$ cat src/rtl/alu_dispatch.sv
// rtl/alu_dispatch.sv - request sequencer that drives the alu datapath and returns its result
// Purpose: accept one op over req valid/ready, hold the ALU inputs stable for
//   ALU_LATENCY+1 cycles with the result enable raised, capture o_alu_output
//   and hand it back over rsp valid/ready.
// Ports:
//   clk, rst                        clock, synchronous active-high reset
//   i_req_valid / o_req_ready       request handshake (ready only in IDLE)
//   i_req_op, i_req_a, i_req_b      op code and operands
//   i_req_addr, i_req_pc            direct address and program count
//   o_operand0/1, o_address_reg,
//   o_program_count, o_config,
//   o_alu_re_oen, o_alu_ad_oen      ALU-facing inputs
//   i_alu_output                    ALU result
//   o_rsp_valid / i_rsp_ready       response handshake
//   o_rsp_data, o_rsp_illegal       captured result, unsupported-op flag
//   o_busy                          high whenever not IDLE
module alu_dispatch #(
  parameter int unsigned           DATA_WIDTH   = 16,
  // Legal range 0..15; 0 means a combinational ALU.
  parameter int unsigned           ALU_LATENCY  = 1,
  parameter logic [DATA_WIDTH-1:0] ALU_COMPARER = DATA_WIDTH'(1),
  parameter logic [DATA_WIDTH-1:0] ALU_JUMP_CON = DATA_WIDTH'(2)
) (
  input  logic                  clk,
  input  logic                  rst,
  input  logic                  i_req_valid,
  output logic                  o_req_ready,
  input  logic [DATA_WIDTH-1:0] i_req_op,
  input  logic [DATA_WIDTH-1:0] i_req_a,
  input  logic [DATA_WIDTH-1:0] i_req_b,
  input  logic [DATA_WIDTH-1:0] i_req_addr,
  input  logic [DATA_WIDTH-1:0] i_req_pc,
  output logic [DATA_WIDTH-1:0] o_operand0,
  output logic [DATA_WIDTH-1:0] o_operand1,
  output logic [DATA_WIDTH-1:0] o_address_reg,
  output logic [DATA_WIDTH-1:0] o_program_count,
  output logic [DATA_WIDTH-1:0] o_config,
  output logic                  o_alu_re_oen,
  output logic                  o_alu_ad_oen,
  input  logic [DATA_WIDTH-1:0] i_alu_output,
  output logic                  o_rsp_valid,
  input  logic                  i_rsp_ready,
  output logic [DATA_WIDTH-1:0] o_rsp_data,
  output logic                  o_rsp_illegal,
  output logic                  o_busy
);

  typedef enum logic [1:0] {
    IDLE = 2'd0,
    EXEC = 2'd1,
    RESP = 2'd2
  } state_e;

  state_e                state_q, state_d;
  logic [3:0]            cnt_q, cnt_d;
  logic [DATA_WIDTH-1:0] op_q, op_d;
  logic [DATA_WIDTH-1:0] a_q, a_d;
  logic [DATA_WIDTH-1:0] b_q, b_d;
  logic [DATA_WIDTH-1:0] addr_q, addr_d;
  logic [DATA_WIDTH-1:0] pc_q, pc_d;
  logic [DATA_WIDTH-1:0] data_q, data_d;
  logic                  illegal_q, illegal_d;
  logic                  op_supported;

  assign op_supported = (i_req_op == ALU_COMPARER) || (i_req_op == ALU_JUMP_CON);

  always_ff @(posedge clk) begin
    if (rst) begin
      state_q   <= IDLE;
      cnt_q     <= 4'd0;
      op_q      <= '0;
      a_q       <= '0;
      b_q       <= '0;
      addr_q    <= '0;
      pc_q      <= '0;
      data_q    <= '0;
      illegal_q <= 1'b0;
    end else begin
      state_q   <= state_d;
      cnt_q     <= cnt_d;
      op_q      <= op_d;
      a_q       <= a_d;
      b_q       <= b_d;
      addr_q    <= addr_d;
      pc_q      <= pc_d;
      data_q    <= data_d;
      illegal_q <= illegal_d;
    end
  end

  always_comb begin
    state_d   = state_q;
    cnt_d     = cnt_q;
    op_d      = op_q;
    a_d       = a_q;
    b_d       = b_q;
    addr_d    = addr_q;
    pc_d      = pc_q;
    data_d    = data_q;
    illegal_d = illegal_q;
    case (state_q)
      IDLE: begin
        if (i_req_valid) begin
          op_d   = i_req_op;
          a_d    = i_req_a;
          b_d    = i_req_b;
          addr_d = i_req_addr;
          pc_d   = i_req_pc;
          if (op_supported) begin
            state_d = EXEC;
            cnt_d   = 4'(ALU_LATENCY);
          end else begin
            // Unsupported ops bypass the ALU entirely.
            state_d   = RESP;
            data_d    = '0;
            illegal_d = 1'b1;
          end
        end
      end
      EXEC: begin
        // cnt only ever counts down to zero, so it cannot wrap.
        if (cnt_q != 4'd0) begin
          cnt_d = cnt_q - 4'd1;
        end else begin
          data_d    = i_alu_output;
          illegal_d = 1'b0;
          state_d   = RESP;
        end
      end
      RESP: begin
        if (i_rsp_ready) begin
          state_d = IDLE;
        end
      end
      default: state_d = IDLE;
    endcase
  end

  // Handshake and ALU control are pure decodes of the state, so ready and
  // valid can never overlap and config returns to 0 outside EXEC.
  assign o_req_ready     = (state_q == IDLE);
  assign o_busy          = (state_q != IDLE);
  assign o_rsp_valid     = (state_q == RESP);
  assign o_alu_re_oen    = (state_q == EXEC);
  assign o_alu_ad_oen    = 1'b0;
  assign o_config        = (state_q == EXEC) ? op_q : '0;
  assign o_operand0      = a_q;
  assign o_operand1      = b_q;
  assign o_address_reg   = addr_q;
  assign o_program_count = pc_q;
  assign o_rsp_data      = data_q;
  assign o_rsp_illegal   = illegal_q;

endmodule

$ cat config.mk
export PLATFORM = asap7
export DESIGN_NAME = alu_dispatch
export DESIGN_NICKNAME = d
export VERILOG_FILES = /design/src/rtl/alu_dispatch.sv
export SDC_FILE = /design/constraint.sdc
export NUM_CORES = 1
export LEC_CHECK = 0
export ABC_CLOCK_PERIOD_IN_PS = 640
export BUFFER_PORTS_ARGS = -buffer_cell BUFx4_ASAP7_75t_R
export CORE_ASPECT_RATIO = 0.75
export CORE_MARGIN = 1
export CORE_UTILIZATION = 35
export CORNER = TC
export DETAILED_ROUTE_END_ITERATION = 10
export PLACE_DENSITY = 0.71
export SYNTH_ARGS = -nofsm -noshare
export SYNTH_HDL_FRONTEND = slang
export SYNTH_SLANG_ARGS = --single-unit
$ cat constraint.sdc
# times in ps, capacitances in fF
create_clock -name clk -period 640 [get_ports clk]
set_clock_uncertainty 5 [all_clocks]
set_input_delay 0 -clock clk [delete_from_list [all_inputs] [get_ports clk]]
set_output_delay 0 -clock clk [all_outputs]
set_load 2 [all_outputs]
==> results of run 1 <==
## per-layer routing
layer  GRT usage, %  vias up
M1                -     2567
M2            17.63     3308
M3            16.71      449
M4            5.085      117
M5            3.270        0
M6                0        0
M7                0        -
## cell usage in the layout, fill, tap and decap left out, drive strengths merged, types with 2 or more instances in the layout
cell type / instances
BUF: 505
DFFHQN: 103
INV: 96
OA211: 83
AO21: 67
NOR2: 32
NAND2: 19
OA21: 18
AND3: 18
OR3: 4
OR4: 3
AND2: 3
OR2: 2
AOI21: 2
OAI22: 2
## worst paths after layout
| kind | end | slack, ps | depth (start not counted) |
|---|---|---|---|
| worst min register to register | cnt_q[3]$_SDFFE_PP0P_ | 56 | 2 |
| worst max register to register | cnt_q[1]$_SDFFE_PP0P_ | 218 | 8 |
| worst min-delay path | o_rsp_data[4]$_SDFFE_PP0P_ | 3 | 5 |
| worst max-delay path | o_alu_re_oen | 217 | 4 |
## worst register-to-register path, stage delays in order, from the launching register on
cell,delay (ps)
DFFHQNx1,73
NAND2x1,33
INVx2,13
NAND2x1,67
BUFx6f,60
OAI21x1,97
AO21x1,33
AOI21x1,12
BUFx2,19
## cell usage after synthesis (all sizes together), types with 2 or more instances
master,n,area share (%)
AO21,67,9.3
NOR2,32,4.4
INV,92,6.4
OR2,2,0.28
DFFHQN,103,48
AND2,3,0.51
OA211,83,15
OR4,3,0.49
NAND2,19,2.6
AND3,18,2.5
OA21,18,2.9
OAI22,2,0.46
OR3,4,0.55
BUF,41,5.4
AOI21,2,0.37
## kinds of logic (layout without fill, tap and decap cells)
kind of cell,Yosys count,after routing,synth area share (%)
other,1,1,0.06933
XOR/XNOR,1,1,0.2542
AND/OR/NAND/NOR,83,83,11.74
buffers and inverters,133,601,11.76
AO/OA/AOI/OAI,173,173,28.56
flip-flops,103,103,47.61
## area by class of cell
type / instances / share of cell area, %
clock buffers: 12 / 1.160
well taps: 84 / 2.319
flip-flops and latches: 103 / 28.44
repair buffers: 493 / 39.65
clock inverters: 4 / 0.3313
inverters: 92 / 3.838
tie cells: 1 / 0.04141
multi-input cells: 257 / 24.23
## where the power goes
part	internal [mW]	leakage, nW	switching [mW]	total (mW)
Sequential	0.205	23.2	0.00518	0.210
Combinational	0.0783	79.5	0.0481	0.126
Clock	0.0360	1.82	0.0648	0.101
Total	0.319	105	0.118	0.437
## through the flow
| step | util [%] | power (mW) | area [um2] | std cells | worst slack (ps) |
|---|---|---|---|---|---|
| 3_3_place_gp | 47.34 | 0.3090 | 82.90 | 740 | 289.2 |
| 2_1_floorplan | - | 0.2733 | 63.09 | 494 | 354.8 |
| 4_1_cts | 54.56 | 0.4229 | 95.56 | 908 | 211.9 |
| 5_1_grt | 60.31 | 0.4500 | 105.6 | 1046 | 192.1 |
| 6_report | 60.31 | 0.4371 | 105.6 | 1046 | 216.6 |
| 3_5_place_dp | 47.34 | 0.3098 | 82.90 | 740 | 280.5 |
## repair_timing
action	4_1_cts	5_1_grt
hold buffers	152	138
setup buffers	0	0
setup endpoints to repair	0	0
hold endpoints to repair	100	47
==> metrics.csv, run 1 <==
stage,metric,value,unit
setup_path,critical_path_buf_inv_count,3,
setup_path,crit_path_cell_trace,INVx1 > NAND2x1 > INVx1 > BUFx4,
synth,synthArstFlopShare,0,%
layout,multi_input_area,25.59,um2
layout,drive_gt1_share,64.24,%
grt,grt_pass1_vias,5689,
synth,mappedNetlistNets,594,
setup_path,worstPathRequired,635,ps
detailed_routing,vias,6441,
pwr,leakage,104.5,nW
timing,worstMarginPinSlew,210.5,ps
detailed_routing,firstDrtPassIters,4,
clock_tree,cts-root-buf,BUFx4,
grt,grt_max_degree,80,
setup_path,critPathMaxStageDelay,102,ps
setup_path,crit_top_cell,INVx1,
clock_tree,cts_max_level,3,
setup_path,r2r_start,state_q[0]$_SDFFE_PP0P_,
clock_tree,clk_pin_slew,31,ps
setup_path,path_max_fanout,19,
synth,ys_types,23,
setup_path,crit_start,state_q[0]$_SDFFE_PP0P_,
timing,timing.hold.ws,3.214,ps
timing,relSlewSlack,34.21,%
synth,synth-seq-area-share,47.61,%
layout,final_nets,1057,
layout,area_growth,67.41,%
grt,track_usage,8.697,%
floorplan,die_w,17.50,um
pwr,p_per_area,4139,mW/mm2
layout,diodes,0,
placed_design,place_congestion,0.5399,
run_status,status,"complete, no violations",
floorplan,dieHeight,13.63,um
timing,setup_viol,0,
layout,fill_cells,817,
clock_tree,cts_buffers,9,
detailed_routing,dr_wl_m4,236,um
synth,postSynthCellCount,494,
setup_path,cp-end-kind,output port,
detailed_routing,route.m3.wl,882,um
detailed_routing,wl,1.859,mm
timing,hold_viol,0,
setup_path,crit_family,buffers and inverters,
setup_path,crit_type,reg -> out,
timing,finalCriticalPeriod,423.4,ps
pwr,ir_drop,2.297,mV
min_path,hp-class,in -> reg,
floorplan,num_io_pins,202,
floorplan,rows,42,
detailed_routing,drcViolationCount,0,
timing,slew_viol_final,0,
floorplan,start_util,36.02,%
placed_design,dp_hpwl,1.122,mm
synth,ys_dominant_reg_cell,DFFHQNx1,
layout,register_area,30.03,um2
clock_tree,cts_tree,built,
detailed_routing,ant_nets,0,
detailed_routing,wl_m2,630,um
floorplan,die_area,238.5,um2
synth,avgSynthCellArea,0.1277,um2
run,maxCapViolCount,0,
clock_tree,clock_path_buffers,2,
detailed_routing,top_layer,M5,
timing,clock.fmax,2362,MHz
detailed_routing,drtIter0Drc,144,
clock_tree,clk_latency,67,ps
setup_path,cp.arrival,418,ps
placed_design,io_buffers,200,
timing,fin_tns_setup,0,ps
grt,overflow,0,
setup_path,critPathLaunchType,flop,
detailed_routing,drt-vias-per-instance,6.158,
clock_tree,clock_sinks,103,
grt,grt_pass1_wl,2.687,mm
min_path,min_from,i_alu_output[4],
synth,synth_area,63.09,um2
synth,synth_warnings,1,
setup_path,crit_path_top_delay_cell,INVx1,
floorplan,core,175.1,um2
timing,grt_setup_unrepaired,false,
clock_tree,post_cts_resized,0,
timing,period_share,66.16,%
synth,synth-seq-cells,103,
detailed_routing,wl_per_cell,1.777,um
Power figures use the tool's default switching activity.
==> run 2: changes to the inputs <==
--- a/config.mk
+++ b/config.mk
@@ -5,7 +5,7 @@
 export SDC_FILE = /design/constraint.sdc
 export NUM_CORES = 1
 export LEC_CHECK = 0
-export ABC_CLOCK_PERIOD_IN_PS = 640
+export ABC_CLOCK_PERIOD_IN_PS = 418
 export BUFFER_PORTS_ARGS = -buffer_cell BUFx4_ASAP7_75t_R
 export CORE_ASPECT_RATIO = 0.75
 export CORE_MARGIN = 1
==> constraint.sdc (replaced) <==
# times in ps, capacitances in fF
create_clock -name clk -period 418 [get_ports clk]
set_clock_uncertainty 5 [all_clocks]
set_input_delay 0 -clock clk [delete_from_list [all_inputs] [get_ports clk]]
set_output_delay 0 -clock clk [all_outputs]
set_load 2 [all_outputs]
==> metrics.csv, run 2 (synthesized netlist as in run 1, its figures left out) <==
stage,metric,value,unit
run_status,status,"complete, no violations",
pwr,leakage,106.1,nW
clock_tree,cts-root-buf,BUFx4,
layout,mostFrequentLayoutCell,BUFx2,
setup_path,ff2ff_path_depth,6,
timing,fin_tns_setup,0,ps
clock_tree,postCtsSetupBuffers,0,
clock_tree,postCtsHoldBufs,155,
timing,grt_setup_unrepaired,false,
layout,final_nets,1061,
placed_design,place_congestion,0.5505,
detailed_routing,drtIter0Drc,136,
min_path,hp-class,in -> reg,
layout,drive_gt1_share,64.39,%
setup_path,cp.arrival,329,ps
detailed_routing,vias,6379,
placed_design,dp_hpwl,1.117,mm
setup_path,crit_start,state_q[0]$_SDFFE_PP0P_,
floorplan,start_util,36.02,%
detailed_routing,ant_nets,0,
setup_path,critPathCapture,o_req_ready,
setup_path,critPathMaxStageDelay,74,ps
timing,period_share,79.80,%
pwr,finalPower,0.7044,mW
grt,grt_max_degree,68,
setup_path,crit_path_top_delay_cell,DFFHQNx1,
grt,grt_pass1_vias,5724,
clock_tree,cts_max_level,3,
clock_tree,clock_path_buffers,2,
clock_tree,post_cts_resized,0,
run,maxCapViolCount,0,
timing,worstMarginPinSlew,222.1,ps
clock_tree,cts_tree,built,
pwr,ir_drop,3.376,mV
grt,grt_pass1_wl,2.654,mm
setup_path,path_max_fanout,65,
floorplan,rows,42,
floorplan,num_io_pins,202,
detailed_routing,drt-vias-per-instance,6.075,
grt,overflow,0,
setup_path,r2r-end,o_rsp_data[0]$_SDFFE_PP0P_,
placed_design,io_buffers,200,
floorplan,die_area,238.5,um2
layout,fin_area,106.5,um2
setup_path,crit_type,reg -> out,
setup_path,cp-end-kind,output port,
floorplan,dieHeight,13.63,um
timing,slew_viol_final,0,
floorplan,core,175.1,um2
detailed_routing,wl,1.851,mm
setup_path,crit_path_cell_trace,NAND2x1 > INVx2 > BUFx3 > BUFx4,
grt,track_usage,8.580,%
layout,area_growth,68.80,%
setup_path,rrSetupSlack,88,ps
timing,clock.fmax,2998,MHz
setup_path,r2r_start,state_q[1]$_SDFFE_PP0P_,
pwr,p_per_area,6614,mW/mm2
placed_design,dpl_cell_area,83.16,um2
detailed_routing,firstDrtPassIters,3,
layout,diodes,0,
floorplan,die_w,17.50,um
clock_tree,clk_pin_slew,30,ps
setup_path,worstPathRequired,413,ps
timing,setup_viol,0,
timing,relSlewSlack,30.59,%
clock_tree,clk_latency,66,ps
detailed_routing,drcViolationCount,0,
layout,mostFrequentLayoutCells,"BUFx2, BUFx4, DFFHQNx1, INVx1, OA211x2",
timing,hold_viol,0,
detailed_routing,wl_per_cell,1.763,um
timing,finalCriticalPeriod,333.6,ps
clock_tree,cts_buffers,9,
clock_tree,clock_sinks,103,
setup_path,critPathLaunchType,flop,
min_path,min_from,i_alu_output[1],
[run 2: layout make-up]
cell class,instances,area [um2]
repair buffers,497,42.21
inverters,92,4.053
multi-input cells,257,25.59
tie cells,1,0.04374
well taps,84,2.449
clock buffers,14,1.910
clock inverters,2,0.2041
fillers,809,68.64
flip-flops and latches,103,30.03
[run 2: power breakdown]
| group | internal, mW | switching, mW |
|---|---|---|
| clock network | 0.0904 | 0.0993 |
| logic | 0.120 | 0.0734 |
| registers | 0.313 | 0.00788 |
| total | 0.524 | 0.181 |
[run 2: layer usage]
| layer | up-vias | wire (um) | GRT usage (%) |
|---|---|---|---|
| M7 | - | 0 | 0 |
| M6 | 0 | 0 | 0 |
| M5 | 0 | 101 | 3.078 |
| M4 | 111 | 235 | 4.920 |
| M3 | 460 | 868 | 16.08 |
| M2 | 3233 | 646 | 18.09 |
| M1 | 2575 | - | - |
[run 2: worst min path at each step]
stage	endpoint	slack [ps]	depth (start not counted)
final	o_rsp_data[1]$_SDFFE_PP0P_	4	5
after floorplan	cnt_q[1]$_SDFFE_PP0P_	-10	1
after CTS	o_operand1[13]$_SDFFE_PP0P_	-38	2
after detailed placement	cnt_q[1]$_SDFFE_PP0P_	18	2
after global routing	o_rsp_data[1]$_SDFFE_PP0P_	0.7	5
after global placement	cnt_q[2]$_SDFFE_PP0P_	18	2
[run 2: worst max-delay path: cells and delay by family (launching register included)]
kind / cells / cell delay [ps]
buffers and inverters: 3 / 143
AND/OR/NAND/NOR: 1 / 26
flip-flops: 1 / 74
[run 2: per-stage QoR]
stage | instances | hold slack [ps] | setup slack [ps] | utilization [%]
4_1_cts | 914 | -38.07 | 88.17 | 55.14
2_1_floorplan | 494 | -10.29 | 132.8 | -
5_1_grt | 1050 | 0.6818 | 66.46 | 60.81
3_5_place_dp | 743 | 18.24 | 111.5 | 47.49
6_report | 1050 | 3.915 | 84.42 | 60.81
3_3_place_gp | 743 | 18.25 | 118.2 | 47.49
